### src/rtl/serial_full_add_if.sv
// Operand/result bundle for the bit-serial adder. The master starts operations
// and the slave reports progress and results.
interface serial_full_add_if #(
  parameter int WIDTH = 8
);
  logic             start;
  logic [WIDTH-1:0] a;
  logic [WIDTH-1:0] b;
  logic             cin;
  logic             busy;
  logic             done;
  logic [WIDTH-1:0] sum;
  logic             cout;
  logic [1:0]       state;

  // Handshake: start is a level request that counts only while the slave is
  // idle (busy=0, done=0). The accepting edge captures a/b/cin. done is a
  // one-cycle pulse, and sum/cout are valid from that pulse until the next one.
  modport master (
    output start, a, b, cin,
    input  busy, done, sum, cout, state
  );

  modport slave (
    input  start, a, b, cin,
    output busy, done, sum, cout, state
  );
endinterface

### src/rtl/serial_full_add.sv
// Bit-serial unsigned adder. One full-add cell runs LSB first for WIDTH cycles,
// and the result registers are updated only at the completion edge.
module serial_full_add #(
  parameter int WIDTH = 8
) (
  input  logic              clk,
  input  logic              rst,
  serial_full_add_if.slave  bus
);
  localparam int CW = (WIDTH > 1) ? $clog2(WIDTH) : 1;

  typedef enum logic [1:0] {
    IDLE = 2'd0,
    RUN  = 2'd1,
    DONE = 2'd2
  } state_t;

  state_t           state, state_nxt;
  logic [WIDTH-1:0] a_sr, b_sr, res_sr, sum_q;
  logic             carry, cout_q;
  logic [CW-1:0]    cnt;
  logic             bit_s, bit_c, last_bit;
  logic             accept, busy_c, done_c;

  assign bit_s    = a_sr[0] ^ b_sr[0] ^ carry;
  assign bit_c    = (a_sr[0] & b_sr[0]) | (a_sr[0] & carry) | (b_sr[0] & carry);
  assign last_bit = (cnt == CW'(WIDTH - 1));

  always_ff @(posedge clk or posedge rst) begin
    if (rst) state <= IDLE;
    else     state <= state_nxt;
  end

  always_comb begin
    state_nxt = state;
    accept    = 1'b0;
    busy_c    = 1'b0;
    done_c    = 1'b0;
    case (state)
      IDLE: begin
        if (bus.start) begin
          accept    = 1'b1;
          state_nxt = RUN;
        end
      end
      RUN: begin
        busy_c = 1'b1;
        if (last_bit) state_nxt = DONE;
      end
      DONE: begin
        done_c    = 1'b1;
        state_nxt = IDLE;
      end
      default: state_nxt = IDLE;
    endcase
  end

  // The result shifts in at the MSB, so the LSB-first stream lands in order
  // after WIDTH steps. The last bit is merged directly into sum.
  always_ff @(posedge clk or posedge rst) begin
    if (rst) begin
      a_sr   <= '0;
      b_sr   <= '0;
      res_sr <= '0;
      carry  <= 1'b0;
      cnt    <= '0;
      sum_q  <= '0;
      cout_q <= 1'b0;
    end else if (accept) begin
      a_sr   <= bus.a;
      b_sr   <= bus.b;
      carry  <= bus.cin;
      cnt    <= '0;
      res_sr <= '0;
    end else if (state == RUN) begin
      a_sr   <= a_sr >> 1;
      b_sr   <= b_sr >> 1;
      carry  <= bit_c;
      res_sr <= {bit_s, res_sr[WIDTH-1:1]};
      if (last_bit) begin
        sum_q  <= {bit_s, res_sr[WIDTH-1:1]};
        cout_q <= bit_c;
      end else begin
        cnt <= cnt + CW'(1);
      end
    end
  end

  assign bus.busy  = busy_c;
  assign bus.done  = done_c;
  assign bus.sum   = sum_q;
  assign bus.cout  = cout_q;
  assign bus.state = state;
endmodule
### src/flat_wrapper.sv
// flat-port wrapper written by rule: the top's interface ports become plain ports
module serial_full_add_flat 
#(
  parameter int WIDTH = 8
)
  (clk, rst, bus_start, bus_a, bus_b, bus_cin, bus_busy, bus_done, bus_sum, bus_cout, bus_state);
  serial_full_add_if #(.WIDTH(WIDTH)) bus_i ();
  input  logic clk;
  input  logic rst;
  input wire logic [$bits(bus_i.start)-1:0] bus_start;
  input wire logic [$bits(bus_i.a)-1:0] bus_a;
  input wire logic [$bits(bus_i.b)-1:0] bus_b;
  input wire logic [$bits(bus_i.cin)-1:0] bus_cin;
  output wire logic [$bits(bus_i.busy)-1:0] bus_busy;
  output wire logic [$bits(bus_i.done)-1:0] bus_done;
  output wire logic [$bits(bus_i.sum)-1:0] bus_sum;
  output wire logic [$bits(bus_i.cout)-1:0] bus_cout;
  output wire logic [$bits(bus_i.state)-1:0] bus_state;
  assign bus_i.start = bus_start;
  assign bus_i.a = bus_a;
  assign bus_i.b = bus_b;
  assign bus_i.cin = bus_cin;
  assign bus_busy = bus_i.busy;
  assign bus_done = bus_i.done;
  assign bus_sum = bus_i.sum;
  assign bus_cout = bus_i.cout;
  assign bus_state = bus_i.state;
  serial_full_add #(.WIDTH(WIDTH)) u_core (.clk(clk), .rst(rst), .bus(bus_i));
endmodule
### config.mk
export PLATFORM = asap7
export DESIGN_NAME = serial_full_add_flat
export DESIGN_NICKNAME = d
export VERILOG_FILES = /design/src/rtl/serial_full_add_if.sv /design/src/rtl/serial_full_add.sv /design/src/flat_wrapper.sv
export SDC_FILE = /design/constraint.sdc
export NUM_CORES = 1
export LEC_CHECK = 0
export ABC_AREA = 0
export BUFFER_PORTS_ARGS = -buffer_cell BUFx4_ASAP7_75t_R
export CAP_MARGIN = 15
export CORE_MARGIN = 3
export CORE_UTILIZATION = 30
export CORNER = TC
export DETAILED_ROUTE_END_ITERATION = 8
export PLACE_DENSITY = 0.59
export SLEW_MARGIN = 20
export SYNTH_ARGS = -nofsm -noshare
export SYNTH_HDL_FRONTEND = slang
export SYNTH_SLANG_ARGS = --single-unit
### constraint.sdc
# times in ps, capacitances in fF
create_clock -name clk -period 610 [get_ports clk]
set_clock_uncertainty 20 [all_clocks]
set_input_delay 122 -clock clk [delete_from_list [all_inputs] [get_ports clk]]
set_output_delay 122 -clock clk [all_outputs]
set_load 0.5 [all_outputs]
* Word-level counts from Yosys, hierarchy flattened *
Cells that the tools add are included.
W data, S select, Z words.

cells by class
  $add $sub $neg = 1
  eq/ne operators = 6
  muxes and demuxes = 18
  bitwise gates (word level) = 8
  reduce and logical (&&, ||, !) cells = 5

operator list
  cell                   number
  $mux W8                6
  $mux W3                3
  $mux W1                6
  $mux W2                2
  $ne A2 B2 Y1 const B   2
  $pmux W2 S2            1
  $reduce_and A2 Y1      2
  $add A3 B1 Y3 const B  1
  $and A1 B1 Y1          3
  $eq A3 B3 Y1 const B   1
  $reduce_and A3 Y1      1
  $eq A2 B1 Y1 const B   1
  $eq A2 B2 Y1 const B   1
  $logic_not A2 Y1       1
  $ne A2 B1 Y1 const B   1
  $or A1 B1 Y1           2
  $reduce_bool A2 Y1     1
  $xor A1 B1 Y1          2
  $not A1 Y1             1

storage, ports and cells
  bits in registers = 39
  bits of input ports = 20
  output and inout port bits = 13
  word-level logic and storage cells = 46

* Logic depth before layout (Yosys ltp) *
Gate-level depths: netlist of run 1.

  depth in word-level cells = 5
  depth in mapped cells = 6
  gate-level depth less buffers = 4

* Worst setup path before layout of run 1 *
Ideal clock, no wire load.

  path type = flip-flop to output port
  from = reg u_core.state[0], in the netlist u_core.bus.state[0]
  to = out bus_busy
  arrival = 150.5 ps
  required time = 468.0 ps
  setup slack = 317.5 ps
  stages on the path, launching flop included = 6
  buffers on the path = 2
  cells stage by stage = DFFASRHQNx1 > BUFx12f > INVx6 > BUFx12f > NAND2x2 > INVx1

between the ends
  longest elaborated chain between the ends = 2

RTL lines
  item                      RTL line               RTL
  start: declaration        serial_full_add.sv:18  state_t state, state_nxt;
  start signal: assignment  serial_full_add.sv:31  else state <= state_nxt;
  $eq A2 B1 Y1              serial_full_add.sv:39  case (state)
  $mux W1                   serial_full_add.sv:39
  end: declaration          flat_wrapper.sv:14     output wire logic [$bits(bus_i.busy)-1:0] bus_busy;

No other way between the ends.

* Worst setup path in the final report of run 1 *
Same ends and word-level chain as after synthesis.

==> impl_results.md, run 1 <==
- Drt pass-1 iters: 4
- P_sw: 141 uW
- Rows: 35
- Mapped cell area: roughly 28 um^2
- Via count: 1,799
- Antenna Cells: 0
- Synth warn: 1
- Final global-route overflow total: 0
- Die Footprint: approximately 250 um^2
- Crit path max fanout: 30
- Largest net degree at the start of global routing: 39
- Fmax: 2170 MHz
- Syn_area_per_cell: approximately 0.16 um^2
- Worst Setup SP: u_core.bus.state[0]
- Req. time, crit path: 468 ps
- Number of global-route vias before repair: 1,674
- Number of buffers inserted by hold repair at cts: 0
- Post-CTS Resized: 0
- Sink Count: 38
- Die Ht: about 16 um
- Crit path cell chain: INVx6 > NAND2x2 > INVx1 > BUFx4
- Post-DP HPWL: roughly 400 um
- Core area: 91.3 um^2
- CTS tree: built
- Setup repair after global routing missed its margin: no
- Worst setup SP type: flop
- Worst path bufs/invs: 3
- DR WL/cell: about 1.8 um
- CTS H-Tree Depth: 2
- First-pass GRT wire length: 878 um
- Sw Ratio: around two fifths
- Non-Filler Instances: 309
- Worst-Skew Late Latency: about 54 ps
- Final core utilization: 37.2%
- Initial DRC count: slightly above 40
- Leakage power: approximately 0.020 uW
- Setup tns final: 0 ps
- NumNets Final: 259
- #FFs+latches synth: 38
- Vias per Instance: approximately 5.8
- Initial Util: between 30% and 40%
- Max incr delay on CP: between 100 and 150 ps
- Area Overhead vs Synth: 20.0%
- Tmin final: 461 ps
- Die width: 15.7 um
- Syn Inst Count: approximately 170
- Placed insts: about 300
- Worst Slack Setup Final: between 100 and 150 ps
- Tcrit/Tclk final: ~76%
- Final ANT Viol Nets: 0
- Reg2reg start: u_core.bus.state[0]
- PwrDens: approximately 11,000 mW/mm^2
- Worst path top cell family by delay: flip-flops
- PortBufs: 32
- Final wirelength: roughly 550 um
- Total GRT Usage: under 10%
- Clock-pin slew on the worst setup and hold paths: around 37 ps
- DRC viols: 0
- Clock power frac: 11.2%
- Critical Path AT: 319 ps
- Rel. slew slack: around 53%
- I/O Pins: 33
- CP Capture Type: primary output
- Max clock buf depth: 2
- # Post-CTS Setup Buffers: 0
- Pre-CTS setup slack: 212 ps
- Final Hold Viols: 0
- Final setup viols: 0
- Number of fill cells: 471
- Slowest-stage cell, CP: DFFASRHQNx1
- CTS buffer count: 5
- Register area share after synthesis: 50.8%
- Peak supply drop: 2.86 mV
- Actual slew at the worst max-slew pin: 149 ps
- CTS root buf: BUFx2
- HP Class: reg2reg
- Status: finished clean
- Sequential share of power: between 40% and 50%
- Yosys cell types: 29
- Max-capacitance violation count: 0
- Placer congestion estimate: between 0.4 and 0.5
- Comb pwr share: 46.6%
- Hold Startpoint: u_core.bus.sum[5]
- Crit path kind: reg2out
- Share of layout cells above drive strength 1: between 20% and 30%
- Internal cell power: between 200 and 250 uW
- Max Transition Viols Final: 0
[state kept, by name (all words and copies together), names as in the netlist]
register	flops
u_core.a_sr	8
u_core.b_sr	8
u_core.bus.sum	8
u_core.res_sr	7
u_core.cnt	3
u_core.bus.state	2
u_core.bus.cout	1
u_core.carry	1
[worst reg2reg max path, stage by stage (launching register included)]
cell and delay [ps]:
DFFASRHQNx1 126, INVx6 49, OAI21x1 81, AO22x2 49
[cell type report]
cell class / count / area (um^2) / share of cell area [%]
Sequential cell: 38 / 14.4 / 42.4
Tie cell: 38 / 1.66 / 4.89
Multi-Input combinational cell: 86 / 10.1 / 29.8
Tap cell: 70 / 2.04 / 6.01
Clock inverter: 2 / 0.146 / 0.429
Timing Repair Buffer: 34 / 3.44 / 10.1
Inverter: 35 / 1.63 / 4.80
Clock buffer: 6 / 0.539 / 1.59
[kinds of logic after synthesis]
kind of cell	share of synthesized area (%)
compound gates	24.3
buf+inv	13.3
flops	50.8
simple gates	10.7
fa+ha+maj	0.721
other cells	0.154
[layout by cell type (no fill, tap or decap), drive strengths merged]
master / synthesis / layout
AO32: 2 / 2
AND5: 1 / 1
OA21: 2 / 2
AND3: 11 / 11
OAI22: 7 / 7
INV: 35 / 37
FA: 1 / 1
OR3: 3 / 3
AOI221: 2 / 2
TIEHI: 1 / 38
NOR3: 1 / 1
AO21: 11 / 11
BUF: 13 / 40
OAI21: 1 / 1
DFFASRHQN: 38 / 38
NAND2: 1 / 1
AOI22: 5 / 5
AND2: 2 / 2
AO22: 15 / 15
OR2: 1 / 1
AND4: 10 / 10
OR4: 1 / 1
AOI21: 9 / 9
[power by group through the flow]
stage / logic (uW) / registers, uW / clock network, uW
2_1_floorplan: 167 / 145 / 0
3_3_place_gp: 169 / 154 / 0
3_5_place_dp: 170 / 155 / 0
4_1_cts: 170 / 152 / 40.9
5_1_grt: 179 / 154 / 43.1
6_report: 167 / 151 / 40.2
[per-layer routing]
| metal | part of all wire (%) | routed length [um] | GRT usage, % |
|---|---|---|---|
| M2 | 40 | 221 | 6.18 |
| M3 | 40 | 219 | 4.26 |
| M4 | 16 | 88 | 2.43 |
| M5 | 2.7 | 15 | 0.792 |
| M6 | 0 | 0 | 0 |
| M7 | 0 | 0 | 0 |
[cells in the mapped netlist]
library cell / instances / area, um^2
DFFASRHQNx1: 38 / 14.4
OR3x1: 3 / 0.262
BUFx6f: 3 / 0.437
BUFx12f: 5 / 1.31
AND4x1: 10 / 1.02
INVx1: 32 / 1.40
INVx6: 1 / 0.117
AOI22x1: 5 / 0.729
OAI21x1: 1 / 0.117
AND3x1: 11 / 0.962
AO21x1: 11 / 0.962
NOR3x1: 1 / 0.160
BUFx2: 4 / 0.292
TIEHIx1: 1 / 0.0437
FAx1: 1 / 0.204
OR4x1: 1 / 0.102
AOI221x1: 2 / 0.408
OAI22x1: 7 / 1.02
BUFx3: 1 / 0.0875
AO22x2: 13 / 1.90
INVx2: 2 / 0.117
AO32x1: 2 / 0.233
AND5x1: 1 / 0.117
AOI21x1: 9 / 1.05
OR2x2: 1 / 0.0875
OA21x2: 2 / 0.204
AND2x2: 2 / 0.175
AO22x1: 2 / 0.262
NAND2x2: 1 / 0.146
[path summary, 6_finish.rpt]
check	slack (ps)	depth (start not counted)	end
max in group asynchronous	446	3	u_core.a_sr[7]
max reg2reg	268	3	u_core.b_sr[4]
min in group asynchronous	86	3	u_core.bus.sum[4]
min reg2reg	35	1	u_core.bus.sum[5]
min	35	1	u_core.bus.sum[5]
max	149	4	bus_busy
[metrics by stage]
| stage | area (um^2) | total power, uW | hold WS (ps) |
|---|---|---|---|
| 3_3_place_gp | 33.3 | 322 | 36.9 |
| 2_1_floorplan | 29.9 | 312 | 34.7 |
| 5_1_grt | 34.0 | 377 | 37.6 |
| 4_1_cts | 34.0 | 363 | 35.1 |
| 6_report | 34.0 | 359 | 35.4 |
| 3_5_place_dp | 33.3 | 324 | 36.9 |
(Power assumes the default switching activity.)
==> inputs of run 2 (changes only) <==
--- a/config.mk
+++ b/config.mk
@@ -12,7 +12,7 @@
 export CORE_UTILIZATION = 30
 export CORNER = TC
 export DETAILED_ROUTE_END_ITERATION = 8
-export PLACE_DENSITY = 0.59
+export PLACE_DENSITY = 0.61
 export SLEW_MARGIN = 20
 export SYNTH_ARGS = -nofsm -noshare
 export SYNTH_HDL_FRONTEND = slang
==> constraint.sdc (replaced) <==
# times in ps, capacitances in fF
create_clock -name clk -period 370 [get_ports clk]
set_clock_uncertainty 20 [all_clocks]
set_input_delay 74 -clock clk [delete_from_list [all_inputs] [get_ports clk]]
set_output_delay 74 -clock clk [all_outputs]
set_load 0.5 [all_outputs]
==> run 2 against run 1 <==
Against the previous run: sequential power up 62%; sequential share of layout area is essentially flat; power grew 63%; non-clock buffer count rose by 1; wire length up 1.6%; worst setup slack lost 130 ps; critical path type unchanged; sequential cell count unchanged; design area about the same; via count fell by 0.17%.
==> impl_results.md, run 2 (same netlist as run 1, synthesis figures left out) <==
- CTS H-Tree Depth: 2
- Req. time, crit path: 276 ps
- Rows: 35
- Final global-route overflow total: 0
- WL M2: 224 um
- FF/Latch Area: approximately 14 um^2
- Placer congestion estimate: between 0.5 and 0.6
- Max Transition Viols Final: 0
- Leakage power: 0.0205 uW
- Tcrit/Tclk final: between 90% and 100%
- WL M4: 84 um
- Die width: between 15 and 20 um
- HP Class: in2reg
- I/O Pins: 33
- Post-CTS Resized: 0
- Setup repair after global routing missed its margin: no
- Number of fill cells: about 470
- Initial DRC count: 21
- Reg-to-reg endpoint: u_core.b_sr[7]
- Via count: ~1,800
- PwrDens: 17,200 mW/mm^2
- Sink Count: 38
- Clock-pin slew on the worst setup and hold paths: 33 ps
- Status: finished clean
- Rel. slew slack: between 50 and 60%
- Antenna Cells: 0
- CTS root buf: BUFx2
- Drt pass-1 iters: 4
- Fin area: approximately 34 um^2
- Initial Util: a little under a third
- R2R depth: 3
- M3 wire len: 229 um
- Crit path kind: reg2out
- Hold path cells: 2
- FF-to-FF setup slack: about 81 ps
- CTS buffer count: 5
- Final setup viols: 0
- Most frequent cells in the layout: DFFASRHQNx1, TIEHIx1, INVx1, BUFx4, AO22x2
- CTS tree: built
- Tmin final: around 350 ps
- Setup tns final: 0 ps
- PortBufs: 32
- Number of buffers inserted by hold repair at cts: 0
- Max-capacitance violation count: 0
- # Post-CTS Setup Buffers: 0
- Max clock buf depth: 2
- Vias per Instance: between 5 and 6
- Final ANT Viol Nets: 0
- Worst setup SP type: flop
- Post-DP HPWL: 413 um
- Final Hold Viols: 0
- Number of global-route vias before repair: about 1,700
- Final wirelength: roughly 560 um
- Hold_ws: 26.8 ps
- Core area: about 91 um^2
- DR WL/cell: 1.80 um
- Placed cell areas: 33.4 um^2
- Area of the multi-input gates: slightly above 10 um^2
- Die Footprint: between 200 and 250 um^2
- Largest net degree at the start of global routing: 39
- Share of layout cells above drive strength 1: 26.8%
- Reg2reg start: u_core.bus.state[1]
- Area Overhead vs Synth: 19.9%
- Critical Path AT: around 250 ps
- Total GRT Usage: approximately 2.8%
- Worst Hold Path EP: u_core.a_sr[7]
- Final core utilization: 37.2%
- DRC viols: 0
- Die Ht: roughly 16 um
- Peak supply drop: approximately 4.1 mV
- Actual slew at the worst max-slew pin: 133 ps
- NumNets Final: between 200 and 300
- Worst-Skew Late Latency: around 52 ps
- CP Capture Type: primary output
- First-pass GRT wire length: slightly below 900 um
- Crit path max fanout: 10
- Hold Startpoint: bus_a[7]
- Fmax: between 2000 and 3000 MHz
-- run 2: power by group --
part | leakage (uW) | total (uW) | switching, uW | internal [uW]
sequential | 0.00642 | 244 | 47.0 | 197
clock | 0.000477 | 56.8 | 37.7 | 19.1
combinational | 0.0136 | 285 | 144 | 141
-- run 2: final cells by class --
| type | instances | share of cell area (%) |
|---|---|---|
| sequential | 38 | 42.4 |
| multi-input combinational | 86 | 29.8 |
| timing repair buffer | 35 | 10.6 |
| tap | 70 | 6.01 |
| tie | 38 | 4.89 |
| inverter | 35 | 4.81 |
| clock buffer | 7 | 1.50 |
-- run 2: per-stage QoR --
stage,std cells,total power [uW],setup WS (ps)
2_1_floorplan,210,514,126
5_1_grt,309,616,11.6
3_5_place_dp,302,539,86.6
6_report,309,586,23.4
4_1_cts,309,592,22.7
3_3_place_gp,302,536,86.7
-- run 2: worst max-delay path by stage --
stage,from,end,slack [ps],cells past startpoint
floorplan,u_core.bus.state[0],bus_busy,126,5
global placement,u_core.bus.state[1],bus_busy,87,3
detailed placement,u_core.bus.state[1],bus_busy,87,3
CTS,u_core.bus.state[1],bus_busy,23,3
global route,u_core.bus.state[1],bus_busy,12,3
finish,u_core.bus.state[1],bus_busy,23,3
-- run 2: critical path, cell delays in order (launching register included) --
cell,delay [ps]
DFFASRHQNx1,103
NAND2x2,54
INVx1,15
BUFx4,28
-- run 2: layer usage --
layer / global-route usage [%] / share of wire, %
M6: 0 / 0
M7: 0 / 0
M2: 6.11 / 40
M4: 2.31 / 15
M3: 4.71 / 41
M5: 0.808 / 2.9
==> inputs of run 3 (changes only) <==
--- a/config.mk
+++ b/config.mk
@@ -9,11 +9,10 @@
 export BUFFER_PORTS_ARGS = -buffer_cell BUFx4_ASAP7_75t_R
 export CAP_MARGIN = 15
 export CORE_MARGIN = 3
-export CORE_UTILIZATION = 30
+export CORE_UTILIZATION = 51
 export CORNER = TC
 export DETAILED_ROUTE_END_ITERATION = 8
-export PLACE_DENSITY = 0.61
-export SLEW_MARGIN = 20
+export PLACE_DENSITY = 0.87
 export SYNTH_ARGS = -nofsm -noshare
 export SYNTH_HDL_FRONTEND = slang
 export SYNTH_SLANG_ARGS = --single-unit
==> run 3 against run 2 <==
Against the previous run: sequential cell count unchanged; first-iteration DRC count increased by 150%; design area decreased by 0.82%; final cell count decreased by 5.5%; clock-buffer cell count increased by 1; highest routed layer unchanged.
==> impl_results.md, run 3 (same netlist as run 1, synthesis figures left out) <==
- Post-DP HPWL: 401 um
- Final global-route overflow total: 0
- Actual slew at the worst max-slew pin: about 130 ps
- Critical Path AT: 258 ps
- Final core utilization: between 60% and 70%
- PortBufs: 32
- CTS root buf: BUFx2
- Total GRT Usage: between 3 and 4%
- Worst Slack Setup Final: between 15 and 20 ps
- Peak supply drop: 4.34 mV
- Worst Setup SP: u_core.bus.state[1]
- Rows: 26
- GR Util M3: around 6.5%
- Non-Filler Instances: slightly below 300
- Sink Count: 38
- Leakage power: 0.0208 uW
- Largest net degree at the start of global routing: 39
- Die Ht: approximately 13 um
- Tcrit/Tclk final: a little over nine tenths
- CTS tree: built
- HP Class: in2reg
- Setup tns final: 0 ps
- Max-capacitance violation count: 0
- R2R depth: 3
- Grt M2 use: under 10%
- I/O Pins: 33
- Reg2reg start: u_core.bus.state[1]
- Worst Setup EP: bus_busy
- Area Overhead vs Synth: 18.9%
- Area of the multi-input gates: between 10 and 15 um^2
- Initial DRC count: 52
- Max clock buf depth: 2
- Number of fill cells: roughly 280
- Fmax: ~2800 MHz
- Placed insts: ~280
- Clock-pin slew on the worst setup and hold paths: about 36 ps
- Core area: 51.9 um^2
- FF-to-FF setup slack: 59 ps
- DRC viols: 0
- CTS buffer count: 5
- Req. time, crit path: 276 ps
- Die width: between 10 and 15 um
- First-pass GRT wire length: 852 um
- CTS H-Tree Depth: 2
- Vias per Instance: ~6.3
- Number of global-route vias before repair: between 1,500 and 2,000
- Crit path kind: reg2out
- Via count: around 1,800
- PwrDens: ~18,000 mW/mm^2
- Setup repair after global routing missed its margin: no
- CP Capture Type: primary output
- Status: finished clean
- Reg-to-reg endpoint: u_core.b_sr[7]
- Final setup viols: 0
- Drt pass-1 iters: 2
- Worst setup SP type: flop
- Crit path max fanout: 12
- # Post-CTS Setup Buffers: 0
- M4 Usage GRT: under 10%
- Most frequent cells in the layout: DFFASRHQNx1, TIEHIx1, INVx1, BUFx4, AO22x2
- Number of buffers inserted by hold repair at cts: 0
- Post-CTS Resized: 0
- Rel. slew slack: approximately three fifths
- Worst-Skew Late Latency: between 50 and 60 ps
- Share of layout cells above drive strength 1: between 20% and 30%
- Final wirelength: between 500 and 600 um
- Placer congestion estimate: 0.512
- DR WL/cell: between 1.5 and 2 um
- Final ANT Viol Nets: 0
- Antenna Cells: 0
- Initial Util: a little over half
- FF/Latch Area: 14.4 um^2
- Max Transition Viols Final: 0
- Final Hold Viols: 0
- NumNets Final: 260
- Pre-CTS setup slack: around 64 ps
- Most Crowded Layer GR: M2
- Tmin final: between 300 and 400 ps
- Die Footprint: 181 um^2
[run 3: cell types whose count changed in the layout (fill, tap and decap cells not counted)]
cell	previous run	this run
BUFx2	7	6
BUFx10	0	1
BUFx8	0	1
BUFx3	2	3
BUFx6f	1	0
[run 3: how the worst min path moves through the flow]
stage                   startpoint             end  depth (start not counted)
floorplan           u_core.b_sr[2]  u_core.b_sr[2]                          1
global placement    u_core.b_sr[2]  u_core.b_sr[2]                          1
detailed placement  u_core.b_sr[2]  u_core.b_sr[2]                          1
CTS                       bus_a[7]  u_core.a_sr[7]                          2
global route              bus_b[7]  u_core.b_sr[7]                          2
finish                    bus_b[7]  u_core.b_sr[7]                          2
[run 3: metal layers]
metal / share of wire [%] / wire length (um) / vias to the layer above
M1: - / - / 690
M2: 32 / 167 / 1009
M3: 46 / 246 / 106
M4: 10 / 55 / 25
M5: 11 / 60 / 0
M6: 0 / 0 / 0
M7: 0 / 0 / -
[run 3: layout make-up]
type | count | area share (%)
Sequential cell | 38 | 42.8
Tie cell | 38 | 4.94
Clock buffer | 8 | 2.42
Tap cell | 52 | 4.50
Multi-Input combinational cell | 86 | 30.0
Inverter | 35 | 4.85
Timing Repair Buffer | 35 | 10.5
[run 3: worst max-delay path: stages (launching register included)]
cell and delay (ps):
DFFASRHQNx1 106, NAND2x2 55, INVx1 15, BUFx4 28
[run 3: report_power, final]
group	switching (uW)	internal, uW
sequential	49.1	197
clock	37.7	36.7
combinational	143	140
total	229	373
[run 3: through the flow]
stage	power, uW	cell area, um^2	hold slack [ps]
3_5_place_dp	535	32.9	37.6
6_report	602	33.7	25.7
4_1_cts	606	33.7	24.6
2_1_floorplan	514	29.9	34.7
5_1_grt	628	33.7	21.5
3_3_place_gp	529	32.9	36.8
